`src/rtl/tx_frame_buffer_pkg.sv`:
```
// Shared types and constants for the TX frame buffer.
// Optional statistics counters are built when TX_BUF_STATS_EN is defined.
package tx_frame_buffer_pkg;

    // Width of the BUSY-rise timeout counter (covers TMO_CYCLES up to 255).
    localparam int unsigned TMO_CNT_W   = 8;
    // Width of the drop/timeout statistics counters.
    localparam int unsigned STATS_CNT_W = 8;

    // Transmit pacing FSM states.
    typedef enum logic [1:0] {
        IDLE    = 2'b00,
        WAIT_HI = 2'b01,
        WAIT_LO = 2'b10
    } tx_state_e;

    // Saturating increment for statistics counters.
    function automatic logic [STATS_CNT_W-1:0] sat_inc(input logic [STATS_CNT_W-1:0] v);
        return (v == '1) ? v : v + STATS_CNT_W'(1);
    endfunction

endpackage

```
`src/rtl/tx_buf_mem.sv`:
```
// Depth x Width byte storage: one synchronous write port, combinational read.
// Storage has no reset; validity is tracked by the pointers in the parent.
module tx_buf_mem #(
    parameter int unsigned Width = 8,
    parameter int unsigned Depth = 8,
    parameter int unsigned AddrW = $clog2(Depth)
) (
    input  logic             clk,
    input  logic             wr_en,
    input  logic [AddrW-1:0] wr_addr,
    input  logic [Width-1:0] wr_data,
    input  logic [AddrW-1:0] rd_addr,
    output logic [Width-1:0] rd_data_c
);

    logic [Width-1:0] mem [Depth];

    // Write port.
    always_ff @(posedge clk) begin
        if (wr_en) begin
            mem[wr_addr] <= wr_data;
        end
    end

    assign rd_data_c = mem[rd_addr];

endmodule

```
`src/rtl/tx_frame_buffer.sv`:
```
// TX byte FIFO with busy-handshake pacing toward the UART data synchronizer.
// Releases one byte per TX_D_VLD pulse, then waits for BUSY to rise and fall.
// Define TX_BUF_STATS_EN to add saturating DROP_CNT / TMO_CNT outputs.
module tx_frame_buffer
    import tx_frame_buffer_pkg::*;
#(
    parameter int unsigned Width      = 8,
    parameter int unsigned Depth      = 8,
    parameter int unsigned TMO_CYCLES = 255
) (
    input  logic                     CLK,
    input  logic                     RST,
    input  logic [Width-1:0]         WR_DATA,
    input  logic                     WR_VLD,
    input  logic                     BUSY,
    output logic [Width-1:0]         TX_P_DATA,
    output logic                     TX_D_VLD,
    output logic                     FULL,
    output logic                     EMPTY,
    output logic [$clog2(Depth):0]   COUNT,
    output logic                     OVERFLOW,
    output logic                     TIMEOUT
`ifdef TX_BUF_STATS_EN
    ,
    output logic [STATS_CNT_W-1:0]   DROP_CNT,
    output logic [STATS_CNT_W-1:0]   TMO_CNT
`endif
);

    localparam int unsigned AW = $clog2(Depth);
    localparam int unsigned CW = AW + 1;

    logic [AW-1:0]        wr_ptr;
    logic [AW-1:0]        rd_ptr;
    logic [CW-1:0]        count_nxt;
    logic [Width-1:0]     rd_data_c;
    logic                 push_c;
    logic                 pop_c;
    logic                 drop_c;
    tx_state_e            state;
    logic [TMO_CNT_W-1:0] tmo_cnt;

    tx_buf_mem #(
        .Width (Width),
        .Depth (Depth),
        .AddrW (AW)
    ) u_mem (
        .clk       (CLK),
        .wr_en     (push_c),
        .wr_addr   (wr_ptr),
        .wr_data   (WR_DATA),
        .rd_addr   (rd_ptr),
        .rd_data_c (rd_data_c)
    );

    // Push/pop qualification and next occupancy.
    always_comb begin
        push_c    = WR_VLD && !FULL;
        drop_c    = WR_VLD && FULL;
        pop_c     = (state == IDLE) && !EMPTY && !BUSY;
        count_nxt = COUNT;
        if (push_c && !pop_c) begin
            count_nxt = COUNT + CW'(1);
        end else if (!push_c && pop_c) begin
            count_nxt = COUNT - CW'(1);
        end
    end

    // Pointers, occupancy flags and overflow pulse.
    always_ff @(posedge CLK or negedge RST) begin
        if (!RST) begin
            wr_ptr   <= '0;
            rd_ptr   <= '0;
            COUNT    <= '0;
            FULL     <= 1'b0;
            EMPTY    <= 1'b1;
            OVERFLOW <= 1'b0;
        end else begin
            if (push_c) begin
                wr_ptr <= wr_ptr + AW'(1);
            end
            if (pop_c) begin
                rd_ptr <= rd_ptr + AW'(1);
            end
            COUNT    <= count_nxt;
            FULL     <= (count_nxt == CW'(Depth));
            EMPTY    <= (count_nxt == '0);
            OVERFLOW <= drop_c;
        end
    end

    // Pacing FSM: pop from IDLE, then wait for BUSY rise (with timeout) and fall.
    always_ff @(posedge CLK or negedge RST) begin
        if (!RST) begin
            state     <= IDLE;
            tmo_cnt   <= '0;
            TX_P_DATA <= '0;
            TX_D_VLD  <= 1'b0;
            TIMEOUT   <= 1'b0;
        end else begin
            TX_D_VLD <= 1'b0;
            TIMEOUT  <= 1'b0;
            case (state)
                IDLE: begin
                    if (pop_c) begin
                        TX_P_DATA <= rd_data_c;
                        TX_D_VLD  <= 1'b1;
                        tmo_cnt   <= '0;
                        state     <= WAIT_HI;
                    end
                end
                WAIT_HI: begin
                    if (BUSY) begin
                        state <= WAIT_LO;
                    end else if (tmo_cnt == TMO_CNT_W'(TMO_CYCLES - 1)) begin
                        // UART never accepted the byte; drop it and move on.
                        TIMEOUT <= 1'b1;
                        state   <= IDLE;
                    end else begin
                        tmo_cnt <= tmo_cnt + TMO_CNT_W'(1);
                    end
                end
                WAIT_LO: begin
                    if (!BUSY) begin
                        state <= IDLE;
                    end
                end
                default: begin
                    state <= IDLE;
                end
            endcase
        end
    end

`ifdef TX_BUF_STATS_EN
    // Saturating drop and timeout event counters, cleared only by reset.
    always_ff @(posedge CLK or negedge RST) begin
        if (!RST) begin
            DROP_CNT <= '0;
            TMO_CNT  <= '0;
        end else begin
            if (drop_c) begin
                DROP_CNT <= sat_inc(DROP_CNT);
            end
            if ((state == WAIT_HI) && !BUSY && (tmo_cnt == TMO_CNT_W'(TMO_CYCLES - 1))) begin
                TMO_CNT <= sat_inc(TMO_CNT);
            end
        end
    end
`else
    // Statistics counters are not built in this configuration.
`endif

endmodule

```
`config.mk`:
```
export PLATFORM = ihp-sg13g2
export DESIGN_NAME = tx_frame_buffer
export DESIGN_NICKNAME = d
export VERILOG_FILES = /design/src/rtl/tx_frame_buffer_pkg.sv /design/src/rtl/tx_buf_mem.sv /design/src/rtl/tx_frame_buffer.sv
export SDC_FILE = /design/constraint.sdc
export NUM_CORES = 1
export LEC_CHECK = 0
export ABC_AREA = 1
export BUFFER_PORTS_ARGS = -buffer_cell sg13g2_buf_2
export CAP_MARGIN = 20
export CORE_MARGIN = 18
export CORE_UTILIZATION = 45
export CTS_CLUSTER_SIZE = 5
export DETAILED_ROUTE_END_ITERATION = 8
export GPL_ROUTABILITY_DRIVEN = 0
export GPL_TIMING_DRIVEN = 0
export HOLD_SLACK_MARGIN = 0.12
export SKIP_LAST_GASP = 1
export SLEW_MARGIN = 10
export SYNTH_ARGS = -nofsm -noshare
export SYNTH_HDL_FRONTEND = slang
export SYNTH_SLANG_ARGS = --single-unit
```
`constraint.sdc`:
```
create_clock -name CLK -period 1.8 [get_ports CLK]
set_input_delay 0.36 -clock CLK [delete_from_list [all_inputs] [get_ports CLK]]
set_output_delay 0.36 -clock CLK [all_outputs]
set_load 0.01 [all_outputs]
```
[Word-level counts from Yosys, hierarchy flattened]
Memories as Yosys holds them, arrays and structs flattened. A register that Yosys moved wholly into a read port is not among the register bits.
Cells that the tools add are included.
Operators by class
  equality and inequality tests: 9
  reductions and logical operators: 18
  multipliers: 0
  shift operators: 0
  mux-type cells: 18
  div/mod/pow operators: 0
  magnitude comparators: 0
  add/subtract/negate cells: 5
  bitwise logic cells: 0
Operator list (number)
  8-bit two-way mux: 3
  8-bit one-hot mux with 2 select lines: 1
  8-bit by 1-bit adder with 8-bit output (second input constant): 1
  8-bit equality test (second input constant): 1
  2-bit two-way mux: 4
  4-bit two-way mux: 2
  2-bit != test (second input constant): 4
  1-bit two-way mux: 7
  3-bit by 1-bit adder with 3-bit output (second input constant): 2
  1-bit logical AND: 6
  1-bit logical NOT: 6
  2-bit one-hot mux with 3 select lines: 1
  4-bit by 1-bit adder with 4-bit output (second input constant): 1
  4-bit equality test (second input constant): 1
  4-bit logical NOT: 1
  4-bit AND reduction: 1
  4-bit by 1-bit subtractor with 4-bit output (second input constant): 1
  3-bit != test (second input constant): 1
  3-bit AND reduction: 1
  2-bit by 1-bit equality test with 1-bit output (second input constant): 1
  2-bit equality test (second input constant): 1
  2-bit logical NOT: 1
  2-bit AND reduction: 1
  2-bit nonzero test: 1
Storage, ports and cells
  word-level logic and storage cells: 61
  memory bits (read-only): 0
  register bits after elaboration: 25
  output and inout port bits: 17
  latch bits: 0
  bits of input ports: 12
  memories: 1
  bits in writable memories: 64
Memory list
  u_mem.mem: depth 8, width 8, rd ports 1, clocked after memory_dff 1, wr ports 1, line tx_buf_mem.sv:16  | logic [Width-1:0] mem [Depth];

[Logic depth before layout (Yosys ltp)]
Gate-level depths: netlist of the first run.
  depth after elaboration: 7
  mapped depth: 10
  mapped depth without buffers: 10

[Hierarchy]
Synthesis of the first run repeated with hierarchy kept, for this count alone.
Unflattened totals
  cells, all modules: 588
  area, all modules: 8923.2 sq um
By module, submodules not included
  tx_buf_mem: area each 6054.7 sq um, seq. area each 3135.3 sq um, cells an instance 423, instances 1
  tx_frame_buffer: area each 2868.6 sq um, seq. area each 1616.6 sq um, cells an instance 165, instances 1

[Least setup slack after synthesis of the first run]
OpenSTA, ideal clock, no wires.
  path kind: input port to flip-flop
  start: input port WR_VLD
  end: memory u_mem.mem[5][3]
  setup time: 126 ps
  required time: 1674 ps
  slack: 675 ps
  data arrival time: 998 ps
  stages on the path: 7
  buffers on the path: 1
  cells stage by stage: nand2_2 inv_8 nand2_2 nor3_2 buf_8 nand2_2 o21ai_1
Between the ends
  cells in the longest elaborated chain, start to end: 3
Ends and longest elaborated chain
  start: declaration: line tx_frame_buffer.sv:14  | input logic WR_VLD,
  1-bit logical AND: line tx_frame_buffer.sv:58  | push_c = WR_VLD && !FULL;
  1-bit two-way mux: line tx_buf_mem.sv:20  | if (wr_en) begin
  1-bit two-way mux (not written as such): line tx_buf_mem.sv:21  | mem[wr_addr] <= wr_data;
  end: declaration: line tx_buf_mem.sv:16
Every way passes these cells.

==> flow_summary_export.csv, run 1 <==
group,metric,value,unit
grt,grt-busiest-layer,"Metal2",
sta,hold_viol_final,0,
worst_setup_path,critPathTopFamily,"buffers and inverters",
clocking,cts-root-buf,"buf_4",
run_status,violations,"fanout limit",
clocking,clock_sinks,97,
finish,area_growth,16.1,%
worst_setup_path,cp-start-kind,"register",
sta,fin_setup_tns,0,ns
floorplanning,ios,29,
grt,grt_pass1_vias,3935,
clocking,cts_resized,0,
sta,rsz0062_at_grt,"false",
clocking,postCtsSetupBuffers,0,
floorplanning,rows,35,
sta,clock_skew,0.00549,ns
synthesis,mappedNetlistArea,8440,um2
floorplanning,die_height,173,um
worst_setup_path,crit_buf_inv,4,
grt,use_metal4,0,%
worst_setup_path,critPathMaxStageDelay,0.20,ns
finish,final_common_cell,"dfrbpq_1",
synthesis,synth_top_area_share,56.3,%
detailed_routing,drt-initial-drc-count,260,
detailed_routing,avgRoutedWirePerCell,23.6,um
floorplanning,core-area,18000,um2
grt,use_metal2,18.8,%
worst_setup_path,worst_setup_path_end_kind,"register",
floorplanning,die_w,173,um
flow_run,maxCapViolCount,0,
finish,nNetsFinal,677,
synthesis,netlist_instances,531,
sta,worstMarginPinSlew,0.323,ns
sta,setup_viol,0,
sta,drv_fanout,1,
worst_setup_path,crit_arrival,1.63,ns
clocking,clk_path_buf_depth,2,
place,place_inst,646,
worst_setup_path,critical_path.max_fanout,8,
run_status,outcome,"finished with violations",
synthesis,yosys.cell_types.count,25,
clocking,htree_levels,4,
clocking,numCtsBuffers,17,
grt,metal3_usage,12.2,%
sta,min_period,1.42,ns
sta,timing.hold.ws,0.174,ns
power,ir_drop,12.2,mV
floorplanning,start_util,46.8,%
grt,antenna_found_initial,0,
clocking,clock_latency,0.34,ns
detailed_routing,first_pass_iters,4,
clocking,path_clk_slew,0.04,ns
power,power.leakage,554,nW
synthesis,synth_warnings,1,
grt,track_usage,7.54,%
grt,grt_max_degree,17,
finish,drive_gt1_share,13.6,%
finish,layout_common_cells,"dfrbpq_1 (97), nand2_1 (96), o21ai_1 (64), tiehi (64), nand3_1 (63)",
worst_setup_path,critPathSlowestCell,"buf_1",
floorplanning,die_area,29900,um2
place,dp_hpwl,12.0,mm
detailed_routing,wl_metal4,489,um
detailed_routing,drt_wl_total,16.0,mm
hold_path,hold_path_class,"in2reg",
power,power.density,812,nW/um2
finish,antenna_cells,0,
worst_setup_path,crit_chain,"buf_2 > inv_2 > nor2_2 > buf_2 > buf_1 > a22oi_1 > nand3_1 > nand3_1 > o21ai_1",
detailed_routing,drc_errors,0,
floorplanning,tap_cells,0,
sta,max_freq,707,MHz
synthesis,yosysTopAreaCell,"dfrbpq_1",
synthesis,synthTopCellsByArea,"dfrbpq_1 (56%), nand2_1 (8.3%), o21ai_1 (6.9%)",
synthesis,synth.avg_cell_area,15.9,um2
detailed_routing,vias,3843,
clocking,holdBufCountCts,0,
finish,fin_cells,678,
sta,drv_slew,0,
synthesis,ys_seq_area_share,56.3,%
place,numPortBuffers,28,
grt,overflow,0,
detailed_routing,wl_metal2,8.35,mm
synthesis,ys_ff_latch,97,
clocking,cts_tree,"built",
detailed_routing,metal3WireLength,7.15,mm
sta,maxSlewHeadroom,87.1,%
worst_setup_path,critPathRequiredTime,2.01,ns
detailed_routing,ant_nets,0,
detailed_routing,viasPerCell,5.67,
sta,post-route-period-util,78.6,%
grt,grt_pass1_wl,25.7,mm
power,power,7.96,mW
worst_setup_path,critical_path_class,"reg2reg",
-- area by class of cell --
class | instances | area, um2
clock inverters | 15 | 81.6
fillers | 1054 | 8240
repair buffers | 52 | 428
clock buffers | 17 | 392
flip-flops and latches | 97 | 4750
inverters | 51 | 303
multi-input cells | 355 | 3090
tie cells | 64 | 464
plain buffers | 27 | 290
-- cell families (layout without fill, tap and decap cells) --
| family | after synthesis | in the layout | synth area share (%) |
|---|---|---|---|
| xor+xnor | 6 | 6 | 1.03 |
| simple gates | 241 | 241 | 23.9 |
| other cells | 1 | 64 | 0.0860 |
| compound gates | 108 | 108 | 11.7 |
| buf+inv | 78 | 162 | 7.03 |
| flops | 97 | 97 | 56.3 |
-- power breakdown --
group,internal [mW],total [mW],switching (mW)
registers,4.17,4.47,0.300
logic,0.870,2.24,1.37
clock network,0.696,1.26,0.559
total,5.73,7.96,2.23
-- flip-flops by register name, summed over array words and instances (netlist names) --
name / flops
u_mem.mem: 64
TX_P_DATA: 8
tmo_cnt: 8
COUNT: 4
rd_ptr: 3
wr_ptr: 3
state: 2
EMPTY: 1
FULL: 1
OVERFLOW: 1
TIMEOUT: 1
TX_D_VLD: 1
-- metrics by stage --
step / utilization, % / area, um2 / setup slack (ns)
finish: 54.3 / 9800 / 0.385
global route: 54.3 / 9800 / 0.248
CTS: 54.3 / 9800 / 0.369
detailed placement: 51.7 / 9330 / 0.177
global placement: 50.7 / 9150 / 0.386
floorplan: - / 8900 / 0.675
-- final timing paths --
path | start | cells after the start | slack, ns | to
worst max-delay path | rd_ptr[1] | 9 | 0.38 | TX_P_DATA[4]
max in group asynchronous | RST | 4 | 0.84 | tmo_cnt[4]
worst min-delay path | WR_VLD | 3 | 0.17 | OVERFLOW
worst max register to register | rd_ptr[1] | 9 | 0.38 | TX_P_DATA[4]
min in group asynchronous | RST | 2 | 0.38 | wr_ptr[0]
worst min register to register | tmo_cnt[7] | 2 | 0.29 | tmo_cnt[7]
-- per-layer routing --
layer   vias up  share of wire [%]
Metal5        -               0.13
Metal4        2                3.1
Metal3       73                 45
Metal2     1739                 52
Metal1     2029                  -
-- tightest hold or removal path, stage by stage --
cell and delay (ns):
buf_2 0.06, nand2_1 0.03, inv_1 0.03
-- cells in the mapped netlist, drive strengths merged --
cell	instances
nor2	36
buf	27
nand4	3
nor3	3
dfrbpq	97
nand3	63
inv	51
a22oi	4
tiehi	1
nand2b	25
o21ai	64
xnor2	6
a21oi	40
nor2b	4
nand2	107
No activity file was read; power rests on OpenSTA's default activity.
==> run 2, diff against run 1 <==
==> constraint.sdc (replaced) <==
create_clock -name CLK -period 1.4 [get_ports CLK]
set_input_delay 0.28 -clock CLK [delete_from_list [all_inputs] [get_ports CLK]]
set_output_delay 0.28 -clock CLK [all_outputs]
set_load 0.01 [all_outputs]
==> run 2 against run 1 <==
  * Register-to-register slack got worse by 0.30 ns
  * Largest power group unchanged
  * Count of clock-buffer cells in the layout stayed put
  * Worst hold slack lost 0.027 ns
  * The run still ends with fanout limit unresolved
  * Critical endpoint unchanged
  * Clock power rose by 29%
  * Combinational power grew 32%
  * Critical path type unchanged
  * Worst setup slack worse by 0.30 ns
  * Clock skew is essentially flat
==> flow_summary_export.csv, run 2 (synthesis results as in run 1) <==
group,metric,value,unit
run_status,outcome,"finished with violations",
run_status,violations,"fanout limit",
clocking,path_clk_slew,0.04,ns
finish,multi_input_area,3090,um2
detailed_routing,viasPerCell,5.62,
sta,maxSlewHeadroom,88.5,%
sta,worstMarginPinSlew,0.288,ns
grt,grt_max_degree,17,
detailed_routing,first_pass_iters,4,
worst_setup_path,critical_path_class,"reg2reg",
sta,drv_fanout,1,
detailed_routing,drt-initial-drc-count,210,
worst_setup_path,worst_setup_path_end_kind,"register",
floorplanning,die_height,173,um
detailed_routing,drc_errors,0,
power,power,10.3,mW
sta,min_period,1.31,ns
detailed_routing,drt_wl_total,16.1,mm
worst_setup_path,cp-start-kind,"register",
detailed_routing,avgRoutedWirePerCell,23.4,um
finish,nNetsFinal,690,
clocking,cts_tree,"built",
grt,overflow,0,
grt,antenna_found_initial,0,
power,power.density,1040,nW/um2
worst_setup_path,critPathMaxStageDelay,0.21,ns
finish,antenna_cells,0,
flow_run,maxCapViolCount,0,
power,ir_drop,23.2,mV
worst_setup_path,crit_arrival,1.53,ns
detailed_routing,vias,3882,
sta,clock_skew,0.00570,ns
finish,largest-register,"u_mem.mem",
worst_setup_path,critical_path.max_fanout,8,
grt,track_usage,7.56,%
finish,largest_reg_flops,64,
finish,drive_gt1_share,14.2,%
floorplanning,rows,35,
finish,area_growth,17.8,%
clocking,htree_levels,4,
floorplanning,start_util,46.8,%
floorplanning,core-area,18000,um2
detailed_routing,ant_nets,0,
place,dp_hpwl,12.0,mm
sta,post-route-period-util,93.8,%
sta,max_freq,762,MHz
sta,setup_viol,0,
finish,top_regs,"u_mem.mem (64), TX_P_DATA (8), tmo_cnt (8)",
clocking,clk_path_buf_depth,2,
sta,rsz0062_at_grt,"true",
worst_setup_path,crit_chain,"buf_2 > inv_2 > nor2_2 > buf_2 > buf_1 > a22oi_1 > nand3_1 > nand3_1 > o21ai_1",
hold_path,hold_path_class,"in2reg",
clocking,numCtsBuffers,17,
clocking,cts-root-buf,"buf_4",
floorplanning,tap_cells,0,
finish,n_fill_cell,1051,
clocking,clock_sinks,97,
power,power.leakage,546,nW
place,place_inst,646,
finish,final_common_cell,"dfrbpq_1",
sta,hold_viol_final,0,
floorplanning,die_area,29900,um2
grt,grt_pass1_wl,25.8,mm
floorplanning,ios,29,
clocking,clock_latency,0.34,ns
worst_setup_path,critPathSlowestCell,"buf_1",
place,numPortBuffers,28,
finish,fin_cells,691,
floorplanning,die_w,173,um
finish,layout_common_cells,"dfrbpq_1 (97), nand2_1 (96), o21ai_1 (64), tiehi (64), nand3_1 (63)",
sta,drv_slew,0,
finish,regArea,4750,um2
worst_setup_path,critPathRequiredTime,1.61,ns
grt,grt_pass1_vias,3947,
==> run 2: changes by cell type in the layout (fill, tap and decap cells not counted) <==
cell | before | now
buf_8 | 18 | 19
buf_1 | 30 | 35
dlygate4sd3_1 | 0 | 3
buf_2 | 42 | 46
inv_2 | 4 | 5
inv_1 | 60 | 59
==> run 2: what timing repair did <==
item / in CTS / in global routing
setup endpoints to repair: 6 / 38
hold buffers: 3 / 0
pin swaps: 1 / 2
resized for setup: 0 / 5
endpoints found under the hold margin: 3 / 0
setup buffers: 1 / 9
==> run 2: path summary, 6_finish.rpt <==
path	end	slack [ns]	cells past startpoint	start
worst min-delay path	state[1]	0.15	3	BUSY
worst min register to register	tmo_cnt[7]	0.29	2	tmo_cnt[7]
worst max-delay path	TX_P_DATA[4]	0.09	9	rd_ptr[1]
max in group asynchronous	tmo_cnt[4]	0.51	4	RST
min in group asynchronous	wr_ptr[0]	0.30	2	RST
worst max register to register	TX_P_DATA[4]	0.09	9	rd_ptr[1]
==> run 2: critical path, delay by kind of cell (launching register included) <==
kind | cells | cell delay [ns]
buf+inv | 4 | 0.51
flops | 1 | 0.17
simple gates | 3 | 0.31
compound gates | 2 | 0.18
==> run 2: metrics by stage <==
step / utilization [%] / worst slack (ns) / setup TNS, ns / hold slack, ns / area [um2]
after floorplan: - / 0.355 / 0 / 0.265 / 8900
after global placement: 50.7 / 0.0664 / 0 / 0.276 / 9150
after detailed placement: 51.7 / -0.143 / -1.64 / 0.280 / 9330
after CTS: 54.6 / 0.0150 / 0 / 0.142 / 9860
after global routing: 55.2 / -0.0148 / -0.0156 / 0.127 / 9950
final: 55.2 / 0.0875 / 0 / 0.147 / 9950
==> run 2: metal layers <==
metal | routed length, um | up-vias | GRT usage [%]
Metal1 | - | 2057 | -
Metal2 | 8390 | 1752 | 18.8
Metal3 | 7230 | 73 | 12.2
Metal4 | 526 | 0 | 0
Metal5 | 0 | - | 0
==> run 2: power by group <==
group | total [mW] | switching (mW) | internal, mW
clock | 1.62 | 0.724 | 0.896
combinational | 2.95 | 1.78 | 1.16
sequential | 5.75 | 0.389 | 5.36
total | 10.3 | 2.90 | 7.42
==> run 2: final cells by class <==
cell class              count  share of cell area [%]
tie cells                  64                    4.67
clock inverters            15                   0.821
repair buffers             65                    5.76
flip-flops and latches     97                    47.8
inverters                  51                    3.06
multi-input cells         355                    31.0
clock buffers              17                    3.94
plain buffers              27                    2.92
==> run 3, diff against run 2 <==
--- a/config.mk
+++ b/config.mk
@@ -9,14 +9,16 @@
 export BUFFER_PORTS_ARGS = -buffer_cell sg13g2_buf_2
 export CAP_MARGIN = 20
 export CORE_MARGIN = 18
-export CORE_UTILIZATION = 45
+export CORE_UTILIZATION = 26
 export CTS_CLUSTER_SIZE = 5
 export DETAILED_ROUTE_END_ITERATION = 8
 export GPL_ROUTABILITY_DRIVEN = 0
 export GPL_TIMING_DRIVEN = 0
 export HOLD_SLACK_MARGIN = 0.12
+export RECOVER_POWER = 50
 export SKIP_LAST_GASP = 1
 export SLEW_MARGIN = 10
 export SYNTH_ARGS = -nofsm -noshare
 export SYNTH_HDL_FRONTEND = slang
+export SYNTH_HIERARCHICAL = 1
 export SYNTH_SLANG_ARGS = --single-unit
==> run 3 against run 2 <==
  * The run still ends with fanout limit unresolved
  * Die area up 64%
  * Critical path depth unchanged
  * First-iteration DRC count decreased by 6.7%
  * Design area rose by 7.6%
  * Final cell count increased by 7.4%
  * Combinational power is 16% higher
  * Clock power up 60%
  * Sequential power grew 1%
  * Via count rose by 2.2%
  * Utilization fell by 23 points
  * Synthesized cell count grew 11%
  * Synthesized area increased by 5.7%
  * Largest cell class unchanged
==> flow_summary_export.csv, run 3 <==
group,metric,value,unit
power,comb_power_share,28.9,%
power,intPower,8.59,mW
worst_setup_path,rrSetupSlack,0.11,ns
worst_setup_path,critPathRequiredTime,1.56,ns
grt,use_metal4,0.0360,%
synthesis,synth_ff_type,"dfrbpq_1",
synthesis,synth_warnings,4,
detailed_routing,avgRoutedWirePerCell,21.7,um
flow_run,maxCapViolCount,0,
run_status,violations,"fanout limit",
grt,use_metal2,11.7,%
floorplanning,ios,29,
finish,nNetsFinal,741,
sta,clock_skew,0.00743,ns
finish,antenna_cells,0,
detailed_routing,drt-initial-drc-count,196,
clocking,clk_path_buf_depth,2,
finish,top_regs,"u_mem/mem (64), TX_P_DATA (8), tmo_cnt (8)",
clocking,path_clk_slew,0.03,ns
finish,layout_common_cells,"nand2_1 (160), dfrbpq_1 (97), inv_1 (82), tiehi (64), o21ai_1 (53)",
worst_setup_path,crit_start,"FULL",
finish,drive_gt1_share,14.7,%
sta,maxSlewHeadroom,90.6,%
synthesis,yosys.cell_types.count,28,
floorplanning,core-area,33500,um2
grt,grt_pass1_vias,3958,
clocking,clock_sinks,97,
place,placed_cell_area,9810,um2
worst_setup_path,crit_arrival,1.45,ns
finish,multi_input_area,3440,um2
detailed_routing,viasPerCell,5.35,
worst_setup_path,cp-start-kind,"register",
grt,grt_max_degree,17,
grt,track_usage,4.56,%
hold_path,hold_path_class,"in2reg",
floorplanning,tap_cells,0,
power,ir_drop,15.8,mV
sta,drv_fanout,1,
worst_setup_path,worstReg2RegStart,"FULL",
grt,grt-busiest-layer,"Metal2",
floorplanning,start_util,26.6,%
synthesis,mappedNetlistArea,8920,um2
floorplanning,die_height,221,um
worst_setup_path,critical_path.max_fanout,8,
synthesis,ys_ff_latch,97,
power,swShare,27.5,%
power,power.density,1110,nW/um2
power,pwr-share-seq,49.2,%
finish,regArea,4750,um2
clocking,numCtsBuffers,17,
finish,final_common_cell,"nand2_1",
power,power,11.9,mW
synthesis,synthTopCellsByArea,"dfrbpq_1 (53%), nand2_1 (13%), o21ai_1 (5.4%)",
detailed_routing,drt_wl_total,16.1,mm
clocking,clock_latency,0.30,ns
detailed_routing,drc_errors,0,
detailed_routing,ant_nets,0,
floorplanning,rows,48,
finish,largest-register,"u_mem/mem",
clocking,htree_levels,4,
power,p_sw,3.27,mW
run_status,outcome,"finished with violations",
power,p_clk_share,21.9,%
clocking,cts_tree,"built",
synthesis,netlist_instances,588,
synthesis,yosysMostFrequentCell,"nand2_1",
synthesis,yosysTopAreaCell,"dfrbpq_1",
floorplanning,die_area,49000,um2
clocking,cts-root-buf,"buf_8",
sta,worstMarginPinSlew,0.235,ns
hold_path,hp-start,"WR_VLD",
place,dp_hpwl,12.5,mm
sta,setup_viol,0,
finish,n_fill_cell,2232,
sta,min_period,1.29,ns
synthesis,ys_top_cells_by_count,"nand2_1 (160), dfrbpq_1 (97), inv_1 (67)",
grt,grt_pass1_wl,25.5,mm
worst_setup_path,worst_setup_path_end_kind,"register",
synthesis,ys_seq_area_share,53.3,%
place,numPortBuffers,28,
worst_setup_path,critical_path_class,"reg2reg",
sta,hold_viol_final,0,
grt,metal3_usage,7.04,%
synthesis,synth.avg_cell_area,15.2,um2
floorplanning,die_w,221,um
sta,post-route-period-util,91.8,%
finish,area_growth,20.0,%
sta,drv_slew,0,
sta,max_freq,778,MHz
synthesis,synth_top_area_share,53.3,%
grt,antenna_found_initial,0,
finish,largest_reg_flops,64,
sta,rsz0062_at_grt,"true",
power,power.leakage,1480,nW
grt,overflow,0,
detailed_routing,vias,3967,
detailed_routing,first_pass_iters,4,
finish,design_area,10700,um2
## run 3: changes by cell type in the layout (fill, tap and decap cells not counted), sizes merged, moves of 11 or more
cell | before | now
nor2 | 36 | 49
inv | 66 | 87
a21oi | 40 | 29
nand2 | 107 | 176
nand3 | 63 | 31
o21ai | 64 | 53
## run 3: worst paths after layout
kind / cells past startpoint / to
worst max-delay path: 9 / u_mem/mem[7][5]
worst min-delay path: 3 / OVERFLOW
worst max register to register: 9 / u_mem/mem[7][5]
worst min register to register: 1 / rd_ptr[2]
max in group asynchronous: 3 / TX_P_DATA[2]
min in group asynchronous: 2 / tmo_cnt[1]
## run 3: final cells by class
class / instances / area share, %
timing repair buffer: 59 / 4.61
tie: 64 / 4.34
clock buffer: 17 / 7.00
inverter: 72 / 3.81
clock inverter: 15 / 0.763
sequential: 97 / 44.4
multi-input combinational: 395 / 32.2
buffer: 23 / 2.92
## run 3: metal layers
metal	wire, um	vias to the layer above
Metal1	-	2145
Metal2	8880	1734
Metal3	6710	85
Metal4	499	3
Metal5	22	-
## run 3: metrics by stage
stage / hold WS (ns) / TNS, ns / utilization [%] / std cells / setup slack [ns]
2_1_floorplan: 0.263 / 0 / - / 651 / 0.347
3_3_place_gp: 0.276 / -0.0169 / 28.7 / 679 / -0.00934
3_5_place_dp: 0.278 / -4.19 / 29.3 / 703 / -0.209
4_1_cts: 0.130 / 0 / 31.8 / 737 / 0.0222
5_1_grt: 0.122 / -0.0326 / 31.9 / 742 / -0.0326
6_report: 0.147 / 0 / 31.9 / 742 / 0.114
## run 3: power groups by stage
stage	registers, mW	clock network (mW)	logic (mW)
2_1_floorplan	5.79	0	2.40
3_3_place_gp	5.84	0	3.23
3_5_place_dp	5.87	0	3.40
4_1_cts	5.84	2.65	3.43
5_1_grt	5.94	2.77	3.86
6_report	5.83	2.60	3.43
## run 3: worst max-delay path, cell delays in order (launching register included)
cell and delay (ns):
dfrbpq_1 0.19, inv_2 0.03, nand2_2 0.11, inv_4 0.09, nand2_2 0.11, nor2_2 0.18
buf_2 0.14, buf_1 0.17, nor2_1 0.07, a21oi_1 0.06
## run 3: kinds of logic after synthesis
family | Yosys count | synth area share [%]
AND/OR/NAND/NOR | 297 | 27.2
flip-flops | 97 | 53.3
other | 1 | 0.0813
buffers and inverters | 95 | 8.03
multiplexers | 8 | 1.63
AO/OA/AOI/OAI | 82 | 8.46
XOR/XNOR | 8 | 1.30
## run 3: timing repair
item | CTS | global route
hold endpoints to repair | 0 | 1
setup buffers | 2 | 4
endpoints found under the setup margin | 12 | 35
resized for setup | 0 | 5
hold buffers | 0 | 1
pin swaps | 2 | 1
